<file path="config.mk">
export PLATFORM = ihp-sg13g2
export DESIGN_NAME = uparc_muldiv_seq
export DESIGN_NICKNAME = d
export VERILOG_FILES = /design/src/rtl/uparc_muldiv_seq.sv
export SDC_FILE = /design/constraint.sdc
export NUM_CORES = 1
export LEC_CHECK = 0
export ABC_AREA = 1
export BUFFER_PORTS_ARGS = -buffer_cell sg13g2_buf_2
export CAP_MARGIN = 20
export CORE_UTILIZATION = 62
export DETAILED_ROUTE_END_ITERATION = 8
export HOLD_SLACK_MARGIN = 0.08
export PLACE_DENSITY = 0.83
export SKIP_LAST_GASP = 1
export SLEW_MARGIN = 0
export SYNTH_ARGS = -nofsm -noshare
export SYNTH_HDL_FRONTEND = slang
export SYNTH_SLANG_ARGS = --single-unit
</file>
<file path="constraint.sdc">
create_clock -name clk -period 4 [get_ports clk]
set_input_delay 0 -clock clk [delete_from_list [all_inputs] [get_ports clk]]
set_output_delay 0 -clock clk [all_outputs]
set_load 0.05 [all_outputs]
</file>
<file path="src/rtl/uparc_muldiv_seq.sv">
// Iterative multiply/divide sequencer owning HI/LO; one shift-add or restoring
// step per cycle, then a sign-fix cycle that commits the result.
module uparc_muldiv_seq (
    input  logic        clk,
    input  logic        nrst,
    input  logic        i_mem_stall,
    input  logic        i_fetch_stall,
    input  logic        i_wait_stall,
    input  logic        i_nullify,
    input  logic [3:0]  i_op,
    input  logic [31:0] i_rs_val,
    input  logic [31:0] i_rt_val,
    output logic        o_exec_stall,
    output logic        o_busy,
    output logic [31:0] o_rd_val,
    output logic        o_rd_valid
);
    localparam logic [3:0] OP_NONE  = 4'd0;
    localparam logic [3:0] OP_MULT  = 4'd1;
    localparam logic [3:0] OP_MULTU = 4'd2;
    localparam logic [3:0] OP_DIV   = 4'd3;
    localparam logic [3:0] OP_DIVU  = 4'd4;
    localparam logic [3:0] OP_MFHI  = 4'd5;
    localparam logic [3:0] OP_MFLO  = 4'd6;
    localparam logic [3:0] OP_MTHI  = 4'd7;
    localparam logic [3:0] OP_MTLO  = 4'd8;

    typedef enum logic [1:0] {ST_IDLE, ST_MUL, ST_DIV, ST_FIX} state_t;

    state_t      state_q, state_d;
    logic [4:0]  cnt_q, cnt_d;
    logic [63:0] acc_q, acc_d;
    logic [31:0] b_q, b_d;
    logic        neg_q, neg_d;
    logic        rem_neg_q, rem_neg_d;
    logic        is_div_q, is_div_d;
    logic [31:0] hi_q, hi_d;
    logic [31:0] lo_q, lo_d;
    logic [31:0] rd_val_q, rd_val_d;
    logic        rd_valid_q, rd_valid_d;

    logic        op_active, core_stall, capture, start_ok;
    logic        is_signed, rs_neg, rt_neg;
    logic [31:0] rs_mag, rt_mag;
    logic [32:0] mul_sum, rem_shift, div_diff;
    logic [63:0] prod_fix;

    // Out-of-range opcodes behave exactly like NONE.
    assign op_active  = (i_op != OP_NONE) && (i_op <= OP_MTLO);
    assign core_stall = i_mem_stall | i_fetch_stall | i_wait_stall | o_exec_stall;
    assign capture    = ~core_stall;
    assign start_ok   = capture & ~i_nullify;

    assign is_signed = (i_op == OP_MULT) || (i_op == OP_DIV);
    assign rs_neg    = is_signed & i_rs_val[31];
    assign rt_neg    = is_signed & i_rt_val[31];
    assign rs_mag    = rs_neg ? (32'd0 - i_rs_val) : i_rs_val;
    assign rt_mag    = rt_neg ? (32'd0 - i_rt_val) : i_rt_val;

    // Shift-add: add multiplicand to the upper half when the LSB is set, shift right.
    assign mul_sum   = {1'b0, acc_q[63:32]} + {1'b0, (acc_q[0] ? b_q : 32'd0)};
    // Restoring step: remainder:quotient shifted left, trial subtract of the divisor.
    assign rem_shift = {acc_q[63:32], acc_q[31]};
    assign div_diff  = rem_shift - {1'b0, b_q};
    assign prod_fix  = neg_q ? (64'd0 - acc_q) : acc_q;

    always_ff @(posedge clk or negedge nrst) begin
        if (!nrst) begin
            state_q    <= ST_IDLE;
            cnt_q      <= 5'd0;
            acc_q      <= 64'd0;
            b_q        <= 32'd0;
            neg_q      <= 1'b0;
            rem_neg_q  <= 1'b0;
            is_div_q   <= 1'b0;
            hi_q       <= 32'd0;
            lo_q       <= 32'd0;
            rd_val_q   <= 32'd0;
            rd_valid_q <= 1'b0;
        end else begin
            state_q    <= state_d;
            cnt_q      <= cnt_d;
            acc_q      <= acc_d;
            b_q        <= b_d;
            neg_q      <= neg_d;
            rem_neg_q  <= rem_neg_d;
            is_div_q   <= is_div_d;
            hi_q       <= hi_d;
            lo_q       <= lo_d;
            rd_val_q   <= rd_val_d;
            rd_valid_q <= rd_valid_d;
        end
    end

    always_comb begin
        state_d = state_q;
        case (state_q)
            ST_IDLE: begin
                if (start_ok) begin
                    case (i_op)
                        OP_MULT, OP_MULTU: state_d = ST_MUL;
                        OP_DIV, OP_DIVU:   state_d = (i_rt_val == 32'd0) ? ST_FIX : ST_DIV;
                        default:           state_d = ST_IDLE;
                    endcase
                end
            end
            ST_MUL, ST_DIV: if (cnt_q == 5'd0) state_d = ST_FIX;
            ST_FIX:         state_d = ST_IDLE;
            default:        state_d = ST_IDLE;
        endcase
    end

    always_comb begin
        cnt_d      = cnt_q;
        acc_d      = acc_q;
        b_d        = b_q;
        neg_d      = neg_q;
        rem_neg_d  = rem_neg_q;
        is_div_d   = is_div_q;
        hi_d       = hi_q;
        lo_d       = lo_q;
        rd_val_d   = rd_val_q;
        rd_valid_d = rd_valid_q;

        // Ops that start or touch HI/LO only reach here with the unit idle.
        if (capture) begin
            if (i_nullify || !op_active) begin
                rd_valid_d = 1'b0;
            end else begin
                case (i_op)
                    OP_MULT, OP_MULTU: begin
                        acc_d     = {32'd0, rt_mag};
                        b_d       = rs_mag;
                        neg_d     = rs_neg ^ rt_neg;
                        rem_neg_d = 1'b0;
                        is_div_d  = 1'b0;
                        cnt_d     = 5'd31;
                    end
                    OP_DIV, OP_DIVU: begin
                        is_div_d = 1'b1;
                        cnt_d    = 5'd31;
                        b_d      = rt_mag;
                        if (i_rt_val == 32'd0) begin
                            acc_d     = {i_rs_val, 32'hFFFF_FFFF};
                            neg_d     = 1'b0;
                            rem_neg_d = 1'b0;
                        end else begin
                            acc_d     = {32'd0, rs_mag};
                            neg_d     = rs_neg ^ rt_neg;
                            rem_neg_d = rs_neg;
                        end
                    end
                    OP_MFHI: begin
                        rd_val_d   = hi_q;
                        rd_valid_d = 1'b1;
                    end
                    OP_MFLO: begin
                        rd_val_d   = lo_q;
                        rd_valid_d = 1'b1;
                    end
                    OP_MTHI: hi_d = i_rs_val;
                    OP_MTLO: lo_d = i_rs_val;
                    default: rd_valid_d = 1'b0;
                endcase
            end
        end

        case (state_q)
            ST_MUL: begin
                acc_d = {mul_sum, acc_q[31:1]};
                cnt_d = cnt_q - 5'd1;
            end
            ST_DIV: begin
                if (!div_diff[32]) acc_d = {div_diff[31:0], acc_q[30:0], 1'b1};
                else               acc_d = {rem_shift[31:0], acc_q[30:0], 1'b0};
                cnt_d = cnt_q - 5'd1;
            end
            ST_FIX: begin
                if (is_div_q) begin
                    lo_d = neg_q ? (32'd0 - acc_q[31:0]) : acc_q[31:0];
                    hi_d = rem_neg_q ? (32'd0 - acc_q[63:32]) : acc_q[63:32];
                end else begin
                    lo_d = prod_fix[31:0];
                    hi_d = prod_fix[63:32];
                end
            end
            default: ;
        endcase
    end

    always_comb begin
        o_busy       = (state_q != ST_IDLE);
        o_exec_stall = op_active && (state_q != ST_IDLE);
        o_rd_val     = rd_val_q;
        o_rd_valid   = rd_valid_q;
    end

endmodule

</file>
==> run_results.csv, run 1 <==
group,metric,value,unit
logic_synthesis,synth_area_per_cell,12.3,um2
floorplanning,taps,0,
worst_setup_path,crit_path_max_incr_delay,0.40,ns
pwr,vdd_drop_max,19.1,mV
global_route,grt_usage,0.154,
cts,path_clk_slew,0.03,ns
layout,n_antenna_cell,0,
layout,nets,2674,
floorplanning,rows,56,
global_route,grt_pass1_wl,114000,um
placement,gp_congestion,0.568,
timing,final-setup-viol-count,0,
logic_synthesis,synth_top_area_frac,0.349,
timing,setup_tns,0,ns
logic_synthesis,seq_area_frac_synth,0.349,
timing,final_max_slew_viol_count,0,
logic_synthesis,synth_most_common_cell,"nand2_1",
run,drv_cap,0,
global_route,first_global_vias,16800,
layout,instances_no_fill,2601,
worst_setup_path,r2r-start,"acc_q[1]",
timing,skew,0.0158,ns
floorplanning,die_h,249,um
cts,cts_root_buf,"buf_8",
timing,rsz0062_at_grt,"true",
worst_setup_path,arrival,4.02,ns
worst_setup_path,cp_max_fo,5,
worst_setup_path,cp_slowest_cell,"dlygate4sd3_1",
global_route,grt_max_degree,9,
floorplanning,die_w,249,um
pwr,powerDensity,334,nW/um2
detailed_routing,vias,18200,
worst_setup_path,start_kind,"primary input",
cts,cts_made_buffers,31,
timing,clock.fmax,260,MHz
logic_synthesis,yosysWarnings,1,
worst_setup_path,crit_required,4.18,ns
logic_synthesis,synth_largest_area_cell,"dfrbpq_1",
placement,dp_cells,2440,
worst_hold_path,hold_depth,5,
detailed_routing,ant_nets,0,
placement,io_buffers,108,
logic_synthesis,synth_common_cells,"nand2_1, o21ai_1, inv_1, nor2_1, dfrbpq_1",
timing,min_period_over_period,0.961,
cts,cts.sinks,203,
timing,tightestPinTransition,0.392,ns
logic_synthesis,synthesis.area,28500,um2
logic_synthesis,synth_cell_types,35,
worst_setup_path,r2r_setup_slack,0.16,ns
placement,dp_hpwl,59000,um
timing,slew_headroom,0.844,
timing,period_needed,3.84,ns
cts,worstSkewPairLatency,0.31,ns
global_route,overflow,0,
cts,cts_tree,"built",
detailed_routing,wirelength,75300,um
cts,clockBufferDepth,3,
run_status,status,"finished clean",
floorplanning,fp.dieArea,62200,um2
worst_setup_path,crit_top_cell,"nand3_1",
global_route,antenna_found_initial,0,
detailed_routing,drc,0,
worst_hold_path,worstHoldStart,"i_op[2]",
layout,synthToLayoutAreaGrowth,15.0,%
worst_setup_path,r2r-end,"hi_q[29]",
worst_setup_path,critical_path_class,"primary input to flop",
worst_setup_path,reg2reg_depth,39,
logic_synthesis,synth_seq_cells,203,
detailed_routing,via_per_inst,7.00,
pwr,leakage,986,nW
logic_synthesis,synth_flop_cell,"dfrbpq_1",
detailed_routing,drt_iter0_drc,1822,
timing,hold_viol_final,0,
timing,drv_fanout,0,
worst_setup_path,end_kind,"flop",
floorplanning,initial_utilization,0.630,
layout,drive_above_1_share,0.0900,
detailed_routing,wl_per_cell,29.0,um
floorplanning,io_pins,109,
detailed_routing,drt_pass1_iterations,5,
worst_hold_path,hold_class,"primary input to flop",
logic_synthesis,syn_nets,2390,
cts,h-tree-depth,2,
logic_synthesis,yosys-top-cells-area,"dfrbpq_1, o21ai_1, nand2_1, a21oi_1, nor2_1",
worst_hold_path,hold_end,"state_q[0]",
logic_synthesis,syn_inst,2316,
floorplanning,fp.coreArea,45200,um2
-- power breakdown --
part	switching, mW	total (mW)	internal (mW)
Combinational	3.13	4.80	1.66
Clock	0.616	1.76	1.14
Sequential	0.489	4.40	3.91
-- critical path, delay by kind of cell --
family / cells / cell delay, ns
XOR/XNOR: 1 / 0.11
AO/OA/AOI/OAI: 2 / 0.16
AND/OR/NAND/NOR: 20 / 2.45
buffers and inverters: 9 / 1.30
-- through the flow --
| stage | setup slack, ns | util | total power, mW | hold WS [ns] | instance area, um2 |
|---|---|---|---|---|---|
| after detailed placement | 0.0302 | 0.653 | 8.91 | 0.237 | 29500 |
| after floorplan | 0.627 | - | 7.56 | 0.0970 | 28500 |
| after global placement | 0.221 | 0.653 | 8.76 | 0.231 | 29500 |
| final | 0.156 | 0.724 | 10.9 | 0.124 | 32700 |
| after CTS | 0.00234 | 0.712 | 10.7 | 0.0943 | 32200 |
| after global routing | -0.107 | 0.724 | 11.5 | 0.124 | 32700 |
-- flip-flops by register name, indices dropped and copies added, names as in the netlist, 2 cells and up --
| register | cells |
|---|---|
| lo_q | 32 |
| o_rd_val | 32 |
| state_q | 2 |
| cnt_q | 5 |
| hi_q | 32 |
| b_q | 32 |
| acc_q | 64 |
-- final cells by class --
cell class                      count  area (um2)
Timing Repair Buffer              453        4280
Sequential cell                   203        9950
Inverter                          228        1270
Clock buffer                       34        1430
Multi-Input combinational cell   1683       15800
Fill cell                        2153       12500
-- layer usage --
layer / vias up / track usage / wire length [um]
Metal2: 8464 / 0.394 / 35500
Metal3: 1217 / 0.221 / 30600
Metal1: 8485 / - / -
Metal5: - / 0 / 129
Metal4: 30 / 0.0225 / 9110
-- logic make-up (layout without fill, tap and decap cells) --
kind of cell	after synthesis	in the layout	synth area share
DFF	203	203	0.349
and+or+nand+nor	913	913	0.263
xor gates and xnor gates	121	121	0.0617
buffers and inverters	430	715	0.0993
AOI/OAI and AO/OA	649	649	0.227
-- how the worst max path moves through the flow --
stage | cells past startpoint | slack (ns) | from | end
detailed placement | 37 | 0.03 | i_rt_val[0] | acc_q[51]
CTS | 38 | 0.002 | i_rt_val[2] | acc_q[51]
global route | 39 | -0.11 | acc_q[1] | hi_q[29]
global placement | 36 | 0.22 | i_rt_val[0] | acc_q[44]
floorplan | 40 | 0.63 | acc_q[0] | hi_q[29]
finish | 32 | 0.16 | i_rs_val[0] | b_q[30]
-- layout by cell type (no fill, tap or decap), types with 3 or more instances in the layout --
cell type      instances
nand2_1              322
o21ai_1              264
buf_1                252
inv_1                216
nor2_1               210
dfrbpq_1             200
a21oi_1              186
nand3_1              135
a22oi_1              134
buf_2                117
xnor2_1               95
dlygate4sd3_1         77
nand2b_1              59
a221oi_1              53
nor2b_1               48
nor3_1                39
buf_16                29
nor2_2                28
xor2_1                26
nand2_2               16
nand3b_1              16
inv_2                 11
nor4_1                 9
nor3_2                 8
a21o_1                 8
buf_8                  8
nand4_1                6
and2_1                 6
a21oi_2                4
and3_1                 4
buf_4                  4
nand2b_2               3
dfrbpq_2               3
-- what timing repair did --
action                     CTS  global route
hold buffers                77             0
setup endpoints to repair    0            93
hold endpoints to repair    95             0
resized for setup            0            45
setup buffers                0            51
Power figures use the tool's default switching activity.
==> run 2, diff against run 1 <==
--- a/config.mk
+++ b/config.mk
@@ -6,10 +6,10 @@
 export NUM_CORES = 1
 export LEC_CHECK = 0
 export ABC_AREA = 1
-export BUFFER_PORTS_ARGS = -buffer_cell sg13g2_buf_2
 export CAP_MARGIN = 20
-export CORE_UTILIZATION = 62
+export CORE_UTILIZATION = 65
 export DETAILED_ROUTE_END_ITERATION = 8
+export DONT_BUFFER_PORTS = 1
 export HOLD_SLACK_MARGIN = 0.08
 export PLACE_DENSITY = 0.83
 export SKIP_LAST_GASP = 1
==> run 2 against run 1 <==
Via count fell by 0.41%. First-iteration DRC count fell by 1.4%. Critical path depth rose by 4. Clock skew fell by 0.00058 ns. Critical path type is now flop to flop. Highest routed layer unchanged.
==> run_results.csv, run 2 (same netlist as run 1, synthesis figures left out) <==
group,metric,value,unit
run_status,status,"finished clean",
placement,dp_cells,2308,
timing,drv_fanout,0,
cts,cts_made_buffers,31,
pwr,powerDensity,342,nW/um2
worst_setup_path,arrival,4.03,ns
cts,path_clk_slew,0.03,ns
timing,rsz0062_at_grt,"true",
timing,skew,0.0152,ns
layout,instances_no_fill,2502,
floorplanning,fp.coreArea,43400,um2
worst_setup_path,end_kind,"flop",
timing,setup_tns,0,ns
worst_hold_path,hold_end,"o_rd_val[31]",
worst_setup_path,r2r_setup_slack,0.13,ns
detailed_routing,drc,0,
worst_hold_path,hold_class,"primary input to flop",
global_route,grt_pass1_wl,114000,um
layout,synthToLayoutAreaGrowth,12.2,%
worst_setup_path,cp_slowest_cell,"xnor2_1",
floorplanning,io_pins,109,
detailed_routing,wl_metal4,11400,um
run,drv_cap,0,
pwr,vdd_drop_max,5.28,mV
global_route,grt_max_degree,143,
floorplanning,taps,0,
detailed_routing,wirelength,77000,um
global_route,first_global_vias,16500,
timing,hold_viol_final,0,
floorplanning,die_w,244,um
detailed_routing,vias,18100,
floorplanning,fp.dieArea,59700,um2
timing,tightestPinTransition,0.493,ns
timing,finalWorstSetupSlack,0.132,ns
detailed_routing,drt_pass1_iterations,5,
timing,clock.fmax,259,MHz
floorplanning,initial_utilization,0.656,
worst_setup_path,reg2reg_depth,36,
layout,drive_above_1_share,0.0468,
worst_setup_path,crit_path_max_incr_delay,0.22,ns
detailed_routing,via_per_inst,7.24,
layout,regMostFlops,"acc_q",
detailed_routing,dr_wl_metal3,31300,um
global_route,antenna_found_initial,0,
cts,cts_root_buf,"buf_8",
worst_setup_path,crit_top_cell,"nor2_2",
worst_setup_path,r2r-start,"acc_q[0]",
cts,cts.sinks,203,
cts,worstSkewPairLatency,0.31,ns
placement,dp_hpwl,56900,um
timing,period_needed,3.87,ns
detailed_routing,ant_nets,0,
layout,n_antenna_cell,0,
cts,clockBufferDepth,3,
detailed_routing,drt_iter0_drc,1796,
cts,h-tree-depth,2,
timing,final-setup-viol-count,0,
layout,nets,2575,
worst_hold_path,worstHoldStart,"i_op[3]",
layout,layout_commonest_cell,"nand2_1",
layout,fin_util,0.736,
detailed_routing,wl_per_cell,30.8,um
timing,final_max_slew_viol_count,0,
placement,dp_slack,0.104,ns
global_route,overflow,0,
floorplanning,die_h,244,um
timing,min_period_over_period,0.967,
detailed_routing,wl_metal2,34200,um
worst_setup_path,critical_path_class,"flop to flop",
cts,cts_tree,"built",
worst_setup_path,start_kind,"flop",
timing,slew_headroom,0.804,
global_route,grt_usage,0.162,
worst_hold_path,hold_depth,4,
pwr,leakage,924,nW
placement,gp_congestion,0.589,
placement,io_buffers,0,
worst_setup_path,crit_required,4.16,ns
worst_setup_path,cp_max_fo,5,
layout,fillers,1987,
worst_setup_path,r2r-end,"hi_q[16]",
floorplanning,rows,55,
layout,largest_reg_flops,64,
layout,layout_common_cells,"nand2_1, o21ai_1, buf_1",
-- run 2: stage by stage --
step,cell area (um2),hold slack [ns],power [mW]
4_1_cts,31300,0.0823,10.7
3_3_place_gp,28300,0.137,8.66
2_1_floorplan,28500,0.0970,7.56
6_report,32000,0.0954,10.9
3_5_place_dp,28300,0.139,8.79
5_1_grt,32000,0.124,11.5
-- run 2: routing by layer --
metal,track usage,up-vias,share of wire
Metal5,0,-,0.0022
Metal4,0.0321,32,0.15
Metal3,0.230,1422,0.41
Metal1,-,8295,-
Metal2,0.408,8372,0.44
-- run 2: cell type report --
| type | instances | area, um2 | area share |
|---|---|---|---|
| Timing Repair Buffer | 354 | 3510 | 0.110 |
| Clock buffer | 34 | 1430 | 0.0448 |
| Multi-Input combinational cell | 1683 | 15800 | 0.495 |
| Inverter | 228 | 1260 | 0.0395 |
| Sequential cell | 203 | 9950 | 0.311 |
-- run 2: timing repair --
action | CTS | global route
hold endpoints to repair | 302 | 0
endpoints found under the setup margin | 0 | 82
hold buffers | 95 | 0
resized for setup | 0 | 38
setup buffers | 0 | 30
-- run 2: where the power goes --
group / internal (mW) / switching (mW)
clock network: 1.14 / 0.628
registers: 3.91 / 0.603
logic: 1.63 / 3.03
total: 6.67 / 4.26
-- run 2: critical path: cells and delay by family, from the launching register on --
family	cells	cell delay, ns
DFF	1	0.19
and+or+nand+nor	27	2.55
AOI/OAI and AO/OA	3	0.35
xor gates and xnor gates	1	0.22
buffers and inverters	5	0.40
-- run 2: worst max path at each step --
stage                            from         to  cells after the start
final                        acc_q[0]   hi_q[16]                     36
after CTS                 i_rt_val[3]  acc_q[41]                     37
after floorplan              acc_q[0]   hi_q[29]                     40
after global routing        acc_q[32]  acc_q[32]                     43
after global placement    i_rt_val[0]  acc_q[41]                     36
after detailed placement  i_rt_val[0]  acc_q[44]                     36
==> run 3, diff against run 2 <==
==> constraint.sdc (replaced) <==
create_clock -name clk -period 3.65 [get_ports clk]
set_input_delay 0 -clock clk [delete_from_list [all_inputs] [get_ports clk]]
set_output_delay 0 -clock clk [all_outputs]
set_load 0.05 [all_outputs]
==> run 3 against run 2 <==
Largest power group unchanged. Sequential cell count stayed put. The run now ends with max-fanout violations, negative setup slack unresolved. Clock-buffer cell count stayed put. Register-to-register slack worse by 0.18 ns. Critical path type unchanged. Critical endpoint is now hi_q[11]. Power is 12% higher. Largest cell class unchanged.
==> run_results.csv, run 3 (same netlist as run 1, synthesis figures left out) <==
group,metric,value,unit
run_status,status,"finished, violations left",
run_status,violations,"max-fanout violations, negative setup slack",
global_route,grt_usage,0.164,
detailed_routing,wirelength,78600,um
floorplanning,die_h,244,um
worst_hold_path,hold_class,"primary input to flop",
pwr,powerDensity,369,nW/um2
layout,nets,2702,
cts,cts_made_buffers,31,
cts,worstSkewPairLatency,0.31,ns
cts,cts_tree,"built",
floorplanning,fp.dieArea,59700,um2
floorplanning,initial_utilization,0.656,
global_route,overflow,0,
timing,final_max_slew_viol_count,0,
detailed_routing,ant_nets,0,
timing,rsz0062_at_grt,"true",
placement,dp_slack,-0.120,ns
worst_setup_path,crit_required,3.81,ns
timing,finalWorstSetupSlack,-0.0474,ns
timing,setup_tns,-0.231,ns
cts,clockBufferDepth,3,
worst_setup_path,critical_path_class,"flop to flop",
layout,synthToLayoutAreaGrowth,16.4,%
timing,hold_viol_final,0,
timing,min_period_over_period,1.01,
floorplanning,die_w,244,um
detailed_routing,drt_iter0_drc,1878,
floorplanning,taps,0,
global_route,antenna_found_initial,0,
worst_setup_path,start_kind,"flop",
cts,path_clk_slew,0.03,ns
worst_setup_path,crit_buf_inv,5,
worst_setup_path,crit_top_cell,"nor2_2",
timing,clock.fmax,270,MHz
worst_setup_path,cp_max_fo,5,
floorplanning,fp.coreArea,43400,um2
floorplanning,io_pins,109,
cts,h-tree-depth,2,
layout,regMostFlops,"acc_q",
run,drv_cap,0,
cts,cts.sinks,203,
timing,skew,0.0227,ns
detailed_routing,via_per_inst,7.07,
placement,gp_congestion,0.573,
worst_setup_path,cp_top_family,"simple AND/OR/NAND/NOR gates",
worst_setup_path,end_kind,"flop",
timing,slew_headroom,0.794,
cts,cts_root_buf,"buf_8",
worst_setup_path,cp_slowest_cell,"xnor2_1",
timing,period_needed,3.70,ns
placement,io_buffers,0,
placement,dp_hpwl,57400,um
layout,layout_commonest_cell,"buf_1",
global_route,grt_pass1_wl,115000,um
layout,layout_common_cells,"buf_1, nand2_1, o21ai_1",
layout,drive_above_1_share,0.0582,
worst_setup_path,arrival,3.86,ns
pwr,vdd_drop_max,11.4,mV
global_route,grt_max_degree,204,
pwr,leakage,868,nW
detailed_routing,vias,18600,
layout,n_antenna_cell,0,
timing,tightestPinTransition,0.516,ns
timing,final-setup-viol-count,11,
global_route,first_global_vias,16500,
detailed_routing,wl_per_cell,29.9,um
detailed_routing,drt_pass1_iterations,5,
timing,drv_fanout,2,
detailed_routing,drc,0,
floorplanning,rows,55,
layout,largest_reg_flops,64,
worst_setup_path,crit_path_max_incr_delay,0.21,ns
-- run 3: cell types whose count changed in the layout (fill, tap and decap cells not counted), moves of 4 or more --
cell,delta
a21oi_2,+7
nand2_2,+17
inv_1,-5
buf_8,+4
buf_1,+125
nand2_1,-17
inv_2,+4
buf_2,-5
a21oi_1,-7
-- run 3: report_power, final --
| part | switching (mW) | internal, mW |
|---|---|---|
| registers | 0.648 | 4.28 |
| logic | 3.45 | 1.94 |
| clock network | 0.687 | 1.25 |
-- run 3: layout make-up --
cell class | count | area (um2)
multi-input combinational | 1683 | 15900
fill | 1901 | 10200
sequential | 203 | 9950
timing repair buffer | 481 | 4570
clock buffer | 34 | 1430
inverter | 228 | 1270
-- run 3: tightest hold or removal path, stage by stage --
cell and delay, ns:
nor3_2 0.03, nor2_1 0.07, xnor2_1 0.10, a21oi_1 0.06, o21ai_1 0.05, a22oi_1 0.05
-- run 3: metrics by stage --
step | power (mW) | hold WS (ns) | instance area [um2] | util | instances
after floorplan | 8.29 | 0.0970 | 28500 | - | 2316
after global placement | 9.56 | 0.131 | 28800 | 0.663 | 2363
after detailed placement | 9.74 | 0.141 | 28800 | 0.663 | 2363
after CTS | 11.8 | -0.0793 | 31800 | 0.732 | 2493
after global routing | 12.9 | 0.104 | 33200 | 0.764 | 2629
final | 12.3 | 0.0744 | 33200 | 0.764 | 2629
-- run 3: repair_timing --
item / CTS / global route
hold buffers: 96 / 3
setup buffers: 0 / 133
pin swaps: 0 / 44
setup endpoints to repair: 1 / 95
endpoints found under the hold margin: 318 / 105
gates resized for setup: 1 / 73
-- run 3: routing by layer --
metal   vias up  track usage  routed length, um
Metal5        -            0                196
Metal4       37       0.0253              11900
Metal3     1481        0.232              30900
Metal2     8526        0.419              35600
Metal1     8546            -                  -
-- run 3: path summary, 6_finish.rpt --
| check | slack, ns | end | startpoint | cells past startpoint |
|---|---|---|---|---|
| hold reg to reg | 0.31 | cnt_q[1] | cnt_q[1] | 1 |
| max in group asynchronous | 2.87 | lo_q[9] | nrst | 3 |
| setup / recovery | -0.05 | hi_q[11] | acc_q[1] | 37 |
| setup reg to reg | -0.05 | hi_q[11] | acc_q[1] | 37 |
| min in group asynchronous | 0.46 | b_q[30] | nrst | 2 |
| hold / removal | 0.07 | acc_q[17] | i_rt_val[15] | 6 |
